==> config.mk <==
export PLATFORM = asap7
export DESIGN_NAME = cksum_writeback
export DESIGN_NICKNAME = d
export VERILOG_FILES = /design/src/rtl/cksum_writeback_pkg.sv /design/src/rtl/cksum_writeback_lane_map.sv /design/src/rtl/cksum_writeback.sv
export SDC_FILE = /design/constraint.sdc
export NUM_CORES = 1
export LEC_CHECK = 0
export ABC_AREA = 0
export BUFFER_PORTS_ARGS = -buffer_cell BUFx2_ASAP7_75t_R
export CAP_MARGIN = 10
export CORE_UTILIZATION = 30
export CORNER = TC
export CTS_CLUSTER_DIAMETER = 30
export CTS_CLUSTER_SIZE = 20
export DETAILED_ROUTE_END_ITERATION = 6
export REMOVE_ABC_BUFFERS = 1
export SYNTH_ARGS = -nofsm -noshare
export SYNTH_HDL_FRONTEND = slang
export SYNTH_SLANG_ARGS = --single-unit
==> constraint.sdc <==
# times in ps, capacitances in fF
create_clock -name clk -period 1099 [get_ports clk]
set_input_delay 329.7 -clock clk [delete_from_list [all_inputs] [get_ports clk]]
set_output_delay 329.7 -clock clk [all_outputs]
set_load 5 [all_outputs]
==> src/rtl/cksum_writeback_pkg.sv <==
// cksum_writeback_pkg: shared bus widths and byte-lane mask helper
package cksum_writeback_pkg;
  localparam int ADDR_W = 16;
  localparam int DATA_W = 32;
  function automatic logic [DATA_W-1:0] lane_mask(input logic [3:0] sel);
    return {{8{sel[3]}}, {8{sel[2]}}, {8{sel[1]}}, {8{sel[0]}}};
  endfunction
endpackage

==> src/rtl/cksum_writeback_lane_map.sv <==
// cksum_lane_map: big-endian lane/sel/data mapping of a 16-bit checksum into 32-bit words
module cksum_lane_map
  import cksum_writeback_pkg::*;
(
  input  logic [1:0]        lane_i,
  input  logic [15:0]       val_i,
  output logic [DATA_W-1:0] data_a_o,
  output logic [DATA_W-1:0] data_b_o,
  output logic [3:0]        sel_a_o,
  output logic [3:0]        sel_b_o,
  output logic              straddle_o
);
  always_comb begin
    data_a_o   = {val_i, 16'h0} >> {lane_i, 3'b000};
    sel_a_o    = 4'b1100 >> lane_i;
    data_b_o   = {val_i[7:0], 24'h0};
    sel_b_o    = 4'b1000;
    straddle_o = &lane_i;
  end
endmodule

==> src/rtl/cksum_writeback.sv <==
// cksum_writeback: writes a 16-bit checksum big-endian into SRAM and verifies it by readback
module cksum_writeback
  import cksum_writeback_pkg::*;
(
  input  logic              clk,
  input  logic              rst,
  input  logic              start_i,
  input  logic [15:0]       cksum_val_i,
  input  logic [ADDR_W-1:0] field_addr_i,
  output logic              sram_ce_o,
  output logic              sram_we_o,
  output logic [ADDR_W-1:0] sram_addr_o,
  output logic [3:0]        sram_sel_o,
  output logic [DATA_W-1:0] sram_data_o,
  input  logic [DATA_W-1:0] sram_data_i,
  output logic              busy_o,
  output logic              done_o,
  output logic              err_o
);
  localparam logic [2:0] IDLE = 3'd0;
  localparam logic [2:0] WR_A = 3'd1;
  localparam logic [2:0] WR_B = 3'd2;
  localparam logic [2:0] RD_A = 3'd3;
  localparam logic [2:0] RD_B = 3'd4;
  localparam logic [2:0] CHK  = 3'd5;
  localparam logic [2:0] DONE = 3'd6;
  logic [2:0]        state_q, state_d;
  logic [ADDR_W-1:0] addr_q, addr_d;
  logic [15:0]       val_q, val_d;
  logic              err_q, err_d;
  logic [DATA_W-1:0] data_a, data_b;
  logic [3:0]        sel_a, sel_b;
  logic              straddle, accept, part_b, chk_b, mismatch;
  logic [ADDR_W-3:0] word_a, word_b;
  cksum_lane_map u_lane_map (
    .lane_i     (addr_q[1:0]),
    .val_i      (val_q),
    .data_a_o   (data_a),
    .data_b_o   (data_b),
    .sel_a_o    (sel_a),
    .sel_b_o    (sel_b),
    .straddle_o (straddle)
  );
  always_comb begin
    word_a      = addr_q[ADDR_W-1:2];
    word_b      = word_a + 1'b1;
    accept      = state_q == IDLE && start_i;
    part_b      = state_q == WR_B || state_q == RD_B;
    sram_ce_o   = state_q inside {WR_A, WR_B, RD_A, RD_B};
    sram_we_o   = state_q == WR_A || state_q == WR_B;
    sram_addr_o = !sram_ce_o ? '0 : {2'b00, part_b ? word_b : word_a};
    sram_sel_o  = !sram_ce_o ? '0 : part_b ? sel_b : sel_a;
    sram_data_o = !sram_we_o ? '0 : part_b ? data_b : data_a;
    chk_b       = state_q == CHK && straddle;
    mismatch    = (state_q == RD_B || state_q == CHK) &&
                  |((sram_data_i ^ (chk_b ? data_b : data_a)) & lane_mask(chk_b ? sel_b : sel_a));
    state_d     = state_q == IDLE ? (start_i ? WR_A : IDLE) :
                  state_q == WR_A ? (straddle ? WR_B : RD_A) :
                  state_q == WR_B ? RD_A :
                  state_q == RD_A ? (straddle ? RD_B : CHK) :
                  state_q == RD_B ? CHK :
                  state_q == CHK  ? DONE : IDLE;
    addr_d      = accept ? field_addr_i : addr_q;
    val_d       = accept ? cksum_val_i : val_q;
    err_d       = accept ? 1'b0 : err_q | mismatch;
    busy_o      = state_q != IDLE;
    done_o      = state_q == DONE;
    err_o       = done_o && err_q;
  end
  always_ff @(posedge clk) begin
    if (rst) begin
      state_q <= IDLE;
      addr_q  <= '0;
      val_q   <= '0;
      err_q   <= 1'b0;
    end else begin
      state_q <= state_d;
      addr_q  <= addr_d;
      val_q   <= val_d;
      err_q   <= err_d;
    end
  end
endmodule

==> results.txt, run 1 <==
- Outcome: complete, no violations
* Hold Path Class: reg2reg
- Register clock-pin slew on the reported worst setup and hold paths: between 20 and 25 ps
- Headroom to the max-slew limit came out at 0.3784.
- Instance count of the mapped netlist: 362
* Number of distinct library cells after synthesis: 32
- Arrival time at the worst endpoint: 537 ps
* Internal portion of total power: between 0.1 and 0.15 mW
- Critical path buffers and inverters: 2
* Worst setup path endpoint: sram_addr_o[12]
- Of the total power, registers draw 0.317.
- The share of total power dissipated in combinational logic is 0.569.
- Across the VDD grid, the largest voltage drop is 779.9 uV.
- Launching element of the worst setup path: state_q[0]
- Buffers added to address setup during post-CTS repair amount to 0.
* Vias per Instance: 6.683
- For this run, the number of Yosys warnings is 1.
- Final net count: between 500 and 600
- HPWL after detailed placement: 911.4 microns
* Slowest library cell on the worst path: DFFHQNx1_ASAP7_75t_R
- The floorplan has between 40 and 50 rows.
* Cell with the most instances after synthesis: OA211x2_ASAP7_75t_R
- Among the stages of the critical path, the cell type that occurs most often is OR4x1_ASAP7_75t_R.
- Sum of negative setup slack: 0 ps
- Fraction of layout cells with a size suffix above 1: 0.5299
- Chip width: 14.03 microns
- After detailed routing, the number of remaining DRC violations is 0.
- Fraction of the cycle the final worst path needs: 0.7884
- I/O Buffers: 121
- The layout has 726 filler cells.
* Pin count of the biggest net entering global routing: 57
- The core region is 142.4 sq um.
* Leftover overflow at the end of global routing: 0
- The tool flagged a number of max-cap violations equal to 0.
* Yosys top cell by area: DFFHQNx1_ASAP7_75t_R
* Delay contributed by the slowest stage of the critical path: between 100 and 150 ps
- P_sw: 0.09276 mW
- Once detail routing completed, the nets flagged for antenna violations numbered 0.
- Among all flip-flop cells after synthesis, the most frequent one is DFFHQNx1_ASAP7_75t_R.
- Clk Latency, worst-skew pair: 55 ps
- Top achievable clock speed: ~1200 MHz
* Detailed Routing Iterations Pass 1: 3
- Height of the die: between 10 and 15 microns
- Post-detailed-route wirelength per cell: ~2.1 microns
* Share of synthesized area occupied by flip-flops and latches: 0.2416
* Critical path peak fanout: 18
- Source of the worst register-to-register timing path: state_q[0]
- Setup violations remaining at the end of the flow were counted as 0.
* # diodes: 0
- Worst Setup Path Type: reg2out
- Part of the power in the clock network: 0.114
* Number of placed I/O pins: around 120
- Via count of the first global-routing pass: approximately 3600
- Share of the synthesized area in the top cell type: 0.2416
- Post-layout util: 0.3779
- The analysis attributes to cell leakage a power of 46.37 nW.
- Num Clock Sinks: 36
- The commonest cells after synthesis are OA211x2_ASAP7_75t_R (37), DFFHQNx1_ASAP7_75t_R (36), NAND2x1_ASAP7_75t_R (34), AND2x2_ASAP7_75t_R (31), XNOR2x2_ASAP7_75t_R (30).
- Total routing resource utilization after global routing: 0.07196
- Worst-path cell chain: INVx1 > OR4x1 > OR3x2 > OR3x1 > OR4x1 > XOR2x2 > AND2x4 > BUFx2
- In this run the power density over the cells is 3961 mW/mm^2.
* Asr flop ratio synth: 0
* Post-synthesis area per instance: 0.1200 sq um
- The tree is rooted in a BUFx4_ASAP7_75t_R.
- Kind of start point of the critical path: register
- In this run, post-CTS hold repair placed 0 buffers.
- Initial Util: 0.3051
- The routed design has 1167 microns of wire.
- Global placer's final weighted congestion: between 0.5 and 0.6
- Share of total power consumed by net switching: 0.4352
- Design area: 53.81 sq um
- The clock arrives with 3.122 ps of skew.
* Number of levels in the clock H-tree: 2
* TritonCTS clock tree: built
- The placed instances occupy a cell area of 53.07 sq um.
* Minimum setup slack among reg-to-reg paths: 699 ps
- In this run, post-CTS repair resized a total of 0 instances.
- Counting flops and latches in the post-synthesis netlist gives 36.
* Kind of end point of the critical path: primary output
- Maximum count of clock buffers along a single path: 2
- Worst slew pin tran: 198.9 ps
- Worst hold margin: a little under 90 ps
- For the worst setup path, the data required time is 769 ps.
* Worst R2R End: err_q
* Post-synthesis instance area: 43.45 sq um
- Total power for the finished layout comes to 0.2131 mW.
- Iter 0 DRT Violations: 97
- Area growth from synthesis to layout: 23.86%
- The number of cells on the worst reg-to-reg path is 5.
* Category of cells accounting for the largest share of critical-path delay: simple AND/OR/NAND/NOR gates
* Unrepaired setup endpoints after global routing: no
- Wire length of the first global-routing pass: 1798 microns
- The final count of hold timing violations came to 0.
- Total clock buffers created by CTS: 5
- Number of logic stages on the critical path including buffering: 8
- Final Max Tran Viols: 0
- The floorplan step defined a die boundary enclosing between 150 and 200 sq um.
- The routed layout has 3716 vias.
- By area the synthesized netlist is led by DFFHQNx1_ASAP7_75t_R (24%), XNOR2x2_ASAP7_75t_R (11%), OA211x2_ASAP7_75t_R (9.9%).
- Final period demand of the worst path: around 870 ps
power groups by stage:
| stage | registers [mW] | clock network, mW | logic [mW] |
|---|---|---|---|
| floorplan | 0.0665 | 0 | 0.0989 |
| global placement | 0.0691 | 0 | 0.121 |
| detailed placement | 0.0692 | 0 | 0.122 |
| CTS | 0.0676 | 0.0248 | 0.122 |
| global route | 0.0686 | 0.0262 | 0.127 |
| finish | 0.0676 | 0.0243 | 0.121 |
per-stage QoR:
stage / cells / setup WS (ps)
floorplan: 339 / 351.5
global placement: 549 / 304.6
detailed placement: 549 / 297.6
CTS: 556 / 234.0
global route: 556 / 216.1
finish: 556 / 232.5
kinds of logic (layout without fill, tap and decap cells):
kind of cell    after synthesis  after routing  share of synthesized area
compound gates               96             96                     0.2513
xor+xnor                     37             37                     0.1369
simple gates                144            144                     0.3013
flops                        36             36                     0.2416
other cells                   1              2                   0.001007
buf+inv                      48            153                    0.06779
layer usage:
| metal | vias to the layer above | wire (microns) | track usage |
|---|---|---|---|
| M1 | 1480 | - | - |
| M6 | 0 | 0 | 0 |
| M7 | - | 0 | 0 |
| M2 | 1950 | 456 | 0.1597 |
| M3 | 235 | 513 | 0.1332 |
| M4 | 51 | 147 | 0.03619 |
| M5 | 0 | 51 | 0.02292 |
worst min-delay path by stage:
stage | cells past startpoint | endpoint | startpoint | slack [ps]
CTS | 2 | addr_q[5] | addr_q[5] | 88
detailed placement | 2 | addr_q[5] | addr_q[5] | 87
finish | 2 | addr_q[5] | addr_q[5] | 88
floorplan | 2 | addr_q[5] | addr_q[5] | 84
global route | 2 | addr_q[5] | addr_q[5] | 91
global placement | 2 | addr_q[5] | addr_q[5] | 88
tightest hold or removal path, stage by stage (launching register included):
cell                  delay (ps)
DFFHQNx1_ASAP7_75t_R          59
NAND2x1_ASAP7_75t_R           11
OA211x2_ASAP7_75t_R           32
registers in the layout, indices dropped and copies added, names as in the netlist:
register	flops
state_q	3
addr_q	16
err_q	1
val_q	16
layout make-up:
cell class | count | area [sq um] | share of cell area
sequential | 36 | 10.50 | 0.1951
clock buffer | 7 | 0.7436 | 0.01382
inverter | 24 | 1.050 | 0.01951
multi-input combinational | 277 | 29.96 | 0.5568
tap | 88 | 2.566 | 0.04768
tie | 2 | 0.08748 | 0.001626
timing repair buffer | 122 | 8.908 | 0.1655
cells in the final DEF, fill, tap and decap left out, drive strengths merged:
cell / Yosys / final
AOI21: 5 / 5
AO21: 27 / 27
OR5: 8 / 8
OA211: 37 / 37
XOR2: 6 / 6
TIELO: 1 / 2
OAI21: 5 / 5
OA22: 4 / 4
XNOR2: 31 / 31
AOI211: 1 / 1
OR2: 4 / 4
AND2: 32 / 32
OR4: 6 / 6
AO32: 3 / 3
AOI22: 1 / 1
OA31: 1 / 1
OR3: 18 / 18
BUF: 24 / 129
AND4: 6 / 6
AO22: 1 / 1
NAND2: 34 / 34
NOR2: 20 / 20
OAI22: 8 / 8
OA21: 3 / 3
INV: 24 / 24
AND3: 16 / 16
DFFHQN: 36 / 36
Power figures use the tool's default switching activity.
==> run 2: changes to the inputs <==
--- a/config.mk
+++ b/config.mk
@@ -5,7 +5,7 @@
 export SDC_FILE = /design/constraint.sdc
 export NUM_CORES = 1
 export LEC_CHECK = 0
-export ABC_AREA = 0
+export ABC_AREA = 1
 export BUFFER_PORTS_ARGS = -buffer_cell BUFx2_ASAP7_75t_R
 export CAP_MARGIN = 10
 export CORE_UTILIZATION = 30
==> constraint.sdc (replaced) <==
# times in ps, capacitances in fF
create_clock -name clk -period 820 [get_ports clk]
set_input_delay 246 -clock clk [delete_from_list [all_inputs] [get_ports clk]]
set_output_delay 246 -clock clk [all_outputs]
set_load 5 [all_outputs]
==> run 2 against run 1 <==
Die area rose by 17%. Clock skew fell by 0.065 ps. Final cell count rose by 19%. Highest routed layer unchanged.
==> results.txt, run 2 <==
- The total I/O pin count was 124 (unchanged).
- Num Clock Sinks: 36 (unchanged)
- Outcome: complete, no violations (unchanged)
- The floorplan die area came to 229.6 sq um (was 197.0 sq um).
* Instance count of the mapped netlist: 461 (was 362)
- The placeable core region is 170.1 sq um (was 142.4 sq um).
* Synthesized-area fraction occupied by and/or/nand/nor cells: 0.3863 (was 0.3013)
* Number of levels in the clock H-tree: 2 (unchanged)
* Total setup violations reported at the end of the flow: 0 (unchanged)
* Design area: 62.13 sq um (was 53.81 sq um)
- Iter 0 DRT Violations: 51 (was 97)
- The routed wire length per instance came to 1.948 microns (was 2.099 microns).
- Setup skew after layout: 3.057 ps (was 3.122 ps)
* I/O Buffers: 121 (unchanged)
- Detailed-route DRC error count: 0 (unchanged)
- Leakage power: 51.19 nW (was 46.37 nW)
- The xor-xnor portion of the synthesized cell area was 0.06519 (was 0.1369).
- The actual transition at the worst max-transition pin is 220.7 ps (was 198.9 ps).
* Post-layout util: 0.3653 (was 0.3779)
- The predominant post-synthesis flop cell was DFFHQNx1_ASAP7_75t_R (unchanged).
- The adder and majority gate portion of the synthesized area was 0 (unchanged).
* Total routing resource utilization after global routing: 0.06744 (was 0.07196)
* Yosys top cell by area: DFFHQNx1_ASAP7_75t_R (unchanged)
- Fraction of layout cells with a size suffix above 1: 0.4060 (was 0.5299)
* Via count of the first global-routing pass: 3976 (was 3559)
- Worst path required time: 574 ps (was 769 ps)
- The cell area after placement was 60.90 sq um (was 53.07 sq um).
- The count of final max-slew check failures is 0 (unchanged).
* Wire length of the first global-routing pass: 1982 microns (was 1798 microns)
- The capturing element type of the critical path is a primary output (unchanged).
- The reported max-cap violation count came to 0 (unchanged).
- The net count of the finished layout is 630 (was 535).
- The number of buffers inserted to repair setup after CTS came to 0 (unchanged).
* Number of vias after detailed routing: 4137 (was 3716)
- Most frequent cells in the layout: BUFx2_ASAP7_75t_R (121), NAND2x1_ASAP7_75t_R (91), NOR2x1_ASAP7_75t_R (79), INVx1_ASAP7_75t_R (48), OA211x2_ASAP7_75t_R (40) (was BUFx2_ASAP7_75t_R (121), OA211x2_ASAP7_75t_R (37), DFFHQNx1_ASAP7_75t_R (36), NAND2x1_ASAP7_75t_R (34), AND2x2_ASAP7_75t_R (31)).
- The maximum VDD drop was 1310 uV (was 779.9 uV).
- Combinational family with the most area after synthesis: simple AND/OR/NAND/NOR gates (unchanged)
- Cell with the most instances after synthesis: NAND2x1_ASAP7_75t_R (was OA211x2_ASAP7_75t_R)
* Fraction of the cycle the final worst path needs: 0.7912
- The number of nets still failing antenna checks after routing was 0 (unchanged).
* Total clock buffers created by CTS: 5 (unchanged)
- Sum of negative setup slack: 0 ps (unchanged)
* Number of distinct library cells after synthesis: 34 (was 32)
* Pin count of the biggest net entering global routing: 67 (was 57)
- The via count normalized by instance count came to 6.268 (was 6.683).
- The clock latency reported for the late side of the worst-skew pair is 57 ps (was 55 ps).
- Asr flop ratio synth: 0 (unchanged)
* Final period demand of the worst path: approximately 650 ps
- The final routed wirelength across all metal layers came to 1286 microns (was 1167 microns).
- Ranking of synthesized cells by instance count: NAND2x1_ASAP7_75t_R (91), NOR2x1_ASAP7_75t_R (79), INVx1_ASAP7_75t_R (48), OA211x2_ASAP7_75t_R (40), OAI21x1_ASAP7_75t_R (37) (was OA211x2_ASAP7_75t_R (37), DFFHQNx1_ASAP7_75t_R (36), NAND2x1_ASAP7_75t_R (34), AND2x2_ASAP7_75t_R (31), XNOR2x2_ASAP7_75t_R (30))
- # diodes: 0 (unchanged)
- The maximum fanout count along the critical path is 34 (was 18).
- Unrepaired setup endpoints after global routing: no (unchanged).
- Share of synthesized area occupied by flip-flops and latches: 0.2023 (was 0.2416)
- HPWL after detailed placement: 1047 microns (was 911.4 microns)
- Share of the synthesized area in the top cell type: 0.2023 (was 0.2416)
* Leftover overflow at the end of global routing: 0 (unchanged)
* Max_slew headroom: 0.3102 (was 0.3784)
* Largest registers: addr_q: 16 flops, val_q: 16 flops, state_q: 3 flops (unchanged)
- The power per unit of standard cell area came to 5308 mW/mm^2 (was 3961 mW/mm^2).
- #FFs+latches synth: 36 (unchanged)
- Yosys warns: 1 (unchanged)
- The TritonCTS clock tree is built (unchanged).
- The floorplan die height was 15.15 microns (was 14.03 microns).
- The floorplan row count is 48 (was 44).
* Global placer's final weighted congestion: 0.5804 (was 0.5906)
* Top achievable clock speed: 1541 MHz
- Clock Root Buffer: BUFx4_ASAP7_75t_R (unchanged)
- Total power draw: 0.3297 mW (was 0.2131 mW)
* Post-synthesis area per instance: 0.1126 sq um (was 0.1200 sq um)
* Post-CTS Hold Fix Bufs: 0 (unchanged)
- Register clock-pin slew on the reported worst setup and hold paths: 24 ps (was 21 ps)
- Detailed Routing Iterations Pass 1: 3 (unchanged)
- Hold Path Class: reg2reg (unchanged)
- The leading cell type in the layout, fill and taps excluded was BUFx2_ASAP7_75t_R (unchanged).
- The sort of element at the start of the critical path is a register (unchanged).
* Chip width: 15.15 microns (was 14.03 microns)
- Area growth from synthesis to layout: 19.73% (was 23.86%)
- Worst Setup Path Type: reg2out (unchanged)
- Arrival time at the worst endpoint: 403 ps (was 537 ps)
* Post-synthesis instance area: 51.89 sq um (was 43.45 sq um)
- Share of the synthesized area in compound gates (AO/OA/AOI/OAI): 0.2475 (was 0.2513)
- Maximum count of clock buffers along a single path: 2 (unchanged)
- Post-CTS sizing: 0 (unchanged)
* Final Hold Violating Endpoints: 0 (unchanged)
- Initial Util: 0.3051 (about the same)
- Dominant cells by area after synthesis: DFFHQNx1_ASAP7_75t_R (20%), NAND2x1_ASAP7_75t_R (15%), NOR2x1_ASAP7_75t_R (13%) (was DFFHQNx1_ASAP7_75t_R (24%), XNOR2x2_ASAP7_75t_R (11%), OA211x2_ASAP7_75t_R (9.9%))
## run 2: metal layers
metal / routed length (microns) / global-route usage / vias up
M7: 0 / 0 / -
M6: 0 / 0 / 0
M5: 54 / 0.02047 / 0
M4: 169 / 0.03588 / 53
M3: 548 / 0.1233 / 247
M2: 514 / 0.1512 / 2160
M1: - / - / 1677
## run 2: kinds of logic after synthesis
group                  count (synthesis)
flip-flops                            36
other                                  1
AND/OR/NAND/NOR                      212
XOR/XNOR                              21
AO/OA/AOI/OAI                        112
buffers and inverters                 79
## run 2: critical path, stage by stage, from the launching register on
cell	delay, ps
DFFHQNx2_ASAP7_75t_R	138
INVx3_ASAP7_75t_R	65
OR3x1_ASAP7_75t_R	52
NAND2x1_ASAP7_75t_R	17
OA211x2_ASAP7_75t_R	33
BUFx2_ASAP7_75t_R	29
## run 2: power breakdown
part | switching [mW] | leakage (nW) | internal, mW
Clock | 0.0193 | 1.70 | 0.0287
Sequential | 0.0218 | 8.17 | 0.0699
Combinational | 0.115 | 41.3 | 0.0754
Total | 0.156 | 51.2 | 0.174
## run 2: final cells by class
cell class              instances  area [sq um]
fillers                       880         107.9
tie cells                       2       0.08748
well taps                      96         2.799
inverters                      50         2.231
repair buffers                123         8.996
clock buffers                   7         1.152
multi-input cells             345         36.28
clock inverters                 1       0.07290
flip-flops and latches         36         10.51
## run 2: through the flow
stage,instances,hold WS [ps],worst slack [ps]
final,660,53.74,171.2
after floorplan,433,51.93,213.9
after global placement,652,54.17,247.1
after CTS,660,54.49,177.7
after detailed placement,652,54.54,242.1
after global routing,660,56.22,159.2
## run 2: worst paths after layout
| path | slack, ps | endpoint | depth (start not counted) | from |
|---|---|---|---|---|
| worst min-delay path | 54 | err_q | 1 | err_q |
| worst max register to register | 391 | err_q | 11 | addr_q[0] |
| worst max-delay path | 171 | sram_data_o[28] | 5 | addr_q[0] |
| worst min register to register | 54 | err_q | 1 | err_q |
==> run 3: changes to the inputs <==
==> constraint.sdc (replaced) <==
# times in ps, capacitances in fF
create_clock -name clk -period 550 [get_ports clk]
set_input_delay 165 -clock clk [delete_from_list [all_inputs] [get_ports clk]]
set_output_delay 165 -clock clk [all_outputs]
set_load 5 [all_outputs]
==> run 3 against run 2 <==
Routed wire length unchanged. Power up 51%. First-iteration DRC count down 14%. Cell area up 1.7%. Critical endpoint is now sram_addr_o[11].
==> results.txt, run 3 (synthesized netlist as in run 2, its figures left out) <==
- The count of final max-slew check failures was 0 (unchanged).
- The number of antenna cells inserted was 0 (unchanged).
- The routability congestion estimate is 0.5604 (was 0.5804).
* Height of the die: 15.15 microns (unchanged)
* Number of fillers in the final layout: 927 (was 880)
- Kind of end point of the critical path: primary output (unchanged)
* Leftover overflow at the end of global routing: 0 (unchanged)
- Wirelength, routed: 1286 microns (unchanged)
* Part of the power in the clock network: 0.144 (was 0.146)
- Outcome: complete, no violations (unchanged)
- The setup slack of the worst register-to-register path was 178 ps (was 391 ps).
* Initial Util: 0.3051 (unchanged)
- The placeable core region is 170.1 sq um (unchanged).
- Max-capacitance violation count: 0 (unchanged)
- The worst reg-to-reg path cell count is 11 (unchanged).
- The register share of total power came to 0.262 (was 0.278).
- Number of placed I/O pins: 124 (unchanged)
* Total routing resource utilization after global routing: 0.06811 (was 0.06744)
* I/O Buffers: 121 (unchanged)
* Source of the worst hold timing path: err_q (unchanged)
* Internal portion of total power: 0.2635 mW (was 0.1740 mW)
* Register clock-pin slew on the reported worst setup and hold paths: 23 ps (was 24 ps)
- Unrepaired setup endpoints after global routing: no (unchanged)
- The number of global-route vias before repair was 3966 (was 3976).
* Final period demand of the worst path: 532.8 ps
- The switching component of the power came to 0.2337 mW (was 0.1557 mW).
- Fraction of the cycle the final worst path needs: 0.9687
- The source of the worst register-to-register timing path was addr_q[0] (unchanged).
- The final cell area excluding filler cells came to 63.18 sq um (was 62.13 sq um).
- The TritonCTS clock tree is built (unchanged).
* Worst slew pin tran: 207.6 ps (was 220.7 ps)
- The maximum fanout count along the critical path was 5 (was 34).
- The HPWL after detailed placement came to 1047 microns (about the same).
* Final Hold Violating Endpoints: 0 (unchanged)
- Power density cells: 7872 mW/mm^2 (was 5308 mW/mm^2)
- The violation count after the first detailed-route iteration came to 44 (was 51).
- The leading cell type in the layout, fill and taps excluded is BUFx2_ASAP7_75t_R (unchanged).
* Arrival time at the worst endpoint: 368 ps (was 403 ps)
- Largest registers: addr_q: 16 flops, val_q: 16 flops, state_q: 3 flops (unchanged)
- Pin count of the biggest net entering global routing: 67 (unchanged)
* Setup skew after layout: 3.263 ps (was 3.057 ps)
* Most frequent cells in the layout: BUFx2_ASAP7_75t_R (121), NAND2x1_ASAP7_75t_R (91), NOR2x1_ASAP7_75t_R (79), INVx1_ASAP7_75t_R (48), OA211x2_ASAP7_75t_R (40) (unchanged)
- Derived from the worst setup path, the maximum achievable clock frequency is 1877 MHz.
- The total power after layout is 0.4973 mW (was 0.3297 mW).
* Total clock buffers created by CTS: 5 (unchanged)
- The cell area after placement came to 61.05 sq um (was 60.90 sq um).
- The maximum VDD drop was 1779 uV (was 1310 uV).
- Chip width: 15.15 microns (unchanged)
* Detailed-route DRC error count: 0 (unchanged)
* Detailed Routing Iterations Pass 1: 3 (unchanged)
- The final-layout setup total negative slack came to 0 ps (unchanged).
- The sort of element at the start of the critical path is a register (unchanged).
- The total via count in the routed design came to 4123 (was 4137).
- Number of cells on the worst hold path: 1 (unchanged)
- The floorplan die area came to 229.6 sq um (unchanged).
* Worst path required time: 385 ps (was 574 ps)
- Hold Path Class: reg2reg (unchanged)
- The first-pass GRT wire length was 1989 microns (was 1982 microns).
- The routed wire length per instance was 1.917 microns (was 1.948 microns).
- Number of placement rows: 48 (unchanged)
* Post-detailed-route count of antenna-violating nets: 0 (unchanged)
- Share of total power consumed by net switching: 0.4700 (was 0.4722)
- Clock Root Buffer: BUFx4_ASAP7_75t_R (unchanged)
* Vias per Instance: 6.145 (was 6.268)
- Worst Setup Path Type: reg2out (unchanged)
- The hold path endpoint is err_q (unchanged).
* Num Clock Sinks: 36 (unchanged)
- Total setup violations reported at the end of the flow: 0 (unchanged)
- Leakage power: 53.31 nW (was 51.19 nW)
* Maximum count of clock buffers along a single path: 2 (unchanged)
- The net count of the finished layout is 641 (was 630).
* Number of levels in the clock H-tree: 2 (unchanged)
- Worst R2R End: err_q (unchanged)
* Max_slew headroom: 0.3513 (was 0.3102)
- The clock latency reported for the late side of the worst-skew pair came to 57 ps (about the same).
- The area added between synthesis and finish was 21.75% (was 19.73%).
* Combinational share of power: 0.594 (was 0.576)
- The fraction of final layout cells with drive strength greater than 1 is 0.4209 (was 0.4060).
==> run 3: cell types whose count changed in the layout (fill, tap and decap cells not counted), sizes merged <==
| cell | change |
|---|---|
| BUF | +11 |
==> run 3: through the flow <==
step                      worst slack [ps]  hold slack (ps)  utilization  std cells
after floorplan                      24.95            51.93            -        433
after global placement               60.23            54.38       0.3590        653
after detailed placement             54.22            54.56       0.3590        653
after CTS                           0.6768            54.57       0.3669        662
after global routing                 2.139            55.23       0.3715        671
final                                17.24            53.66       0.3715        671
==> run 3: routing by layer <==
metal	wire length, microns	up-vias	global-route usage
M2	517	2169	0.1500
M1	-	1699	-
M3	549	203	0.1236
M6	0	0	0
M7	0	-	0
M5	63	0	0.02424
M4	155	52	0.03709
==> run 3: timing repair <==
item | 4_1_cts | 5_1_grt
setup endpoints to repair | 7 | 7
gates resized for setup | 2 | 0
pin swaps | 0 | 4
hold buffers | 0 | 0
setup buffers | 1 | 9
==> run 3: critical path, cell delays in order (launching register included) <==
cell	delay (ps)
DFFHQNx1_ASAP7_75t_R	70
INVx2_ASAP7_75t_R	17
AND3x4_ASAP7_75t_R	29
OA21x2_ASAP7_75t_R	33
NAND3x2_ASAP7_75t_R	26
NOR3x2_ASAP7_75t_R	29
NAND3x2_ASAP7_75t_R	36
INVx1_ASAP7_75t_R	15
AOI21x1_ASAP7_75t_R	15
NOR2x1_ASAP7_75t_R	11
BUFx2_ASAP7_75t_R	28
==> run 3: how the worst max path moves through the flow <==
stage                     from               to  slack, ps  depth (start not counted)
global placement    state_q[0]   sram_addr_o[7]         60                          9
finish              state_q[1]  sram_addr_o[11]         17                         10
global route        state_q[1]  sram_addr_o[11]          2                         10
CTS                 state_q[1]  sram_addr_o[10]        0.7                          9
floorplan            addr_q[0]  sram_data_o[28]         25                          4
detailed placement  state_q[0]   sram_addr_o[7]         54                          9
==> run 3: power groups by stage <==
stage	Combinational [mW]	Clock [mW]	Sequential, mW
after floorplan	0.234	0	0.137
after global placement	0.287	0	0.135
after detailed placement	0.290	0	0.135
after CTS	0.293	0.0725	0.131
after global routing	0.310	0.0754	0.132
final	0.295	0.0718	0.130
==> run 3: area by class of cell <==
class / count / area (sq um) / area share
inverters: 50 / 2.231 / 0.03531
clock buffers: 7 / 1.152 / 0.01823
tie cells: 2 / 0.08748 / 0.001385
well taps: 96 / 2.799 / 0.04431
repair buffers: 134 / 10.02 / 0.1586
multi-input cells: 345 / 36.28 / 0.5742
flip-flops and latches: 36 / 10.54 / 0.1669
clock inverters: 1 / 0.07290 / 0.001154
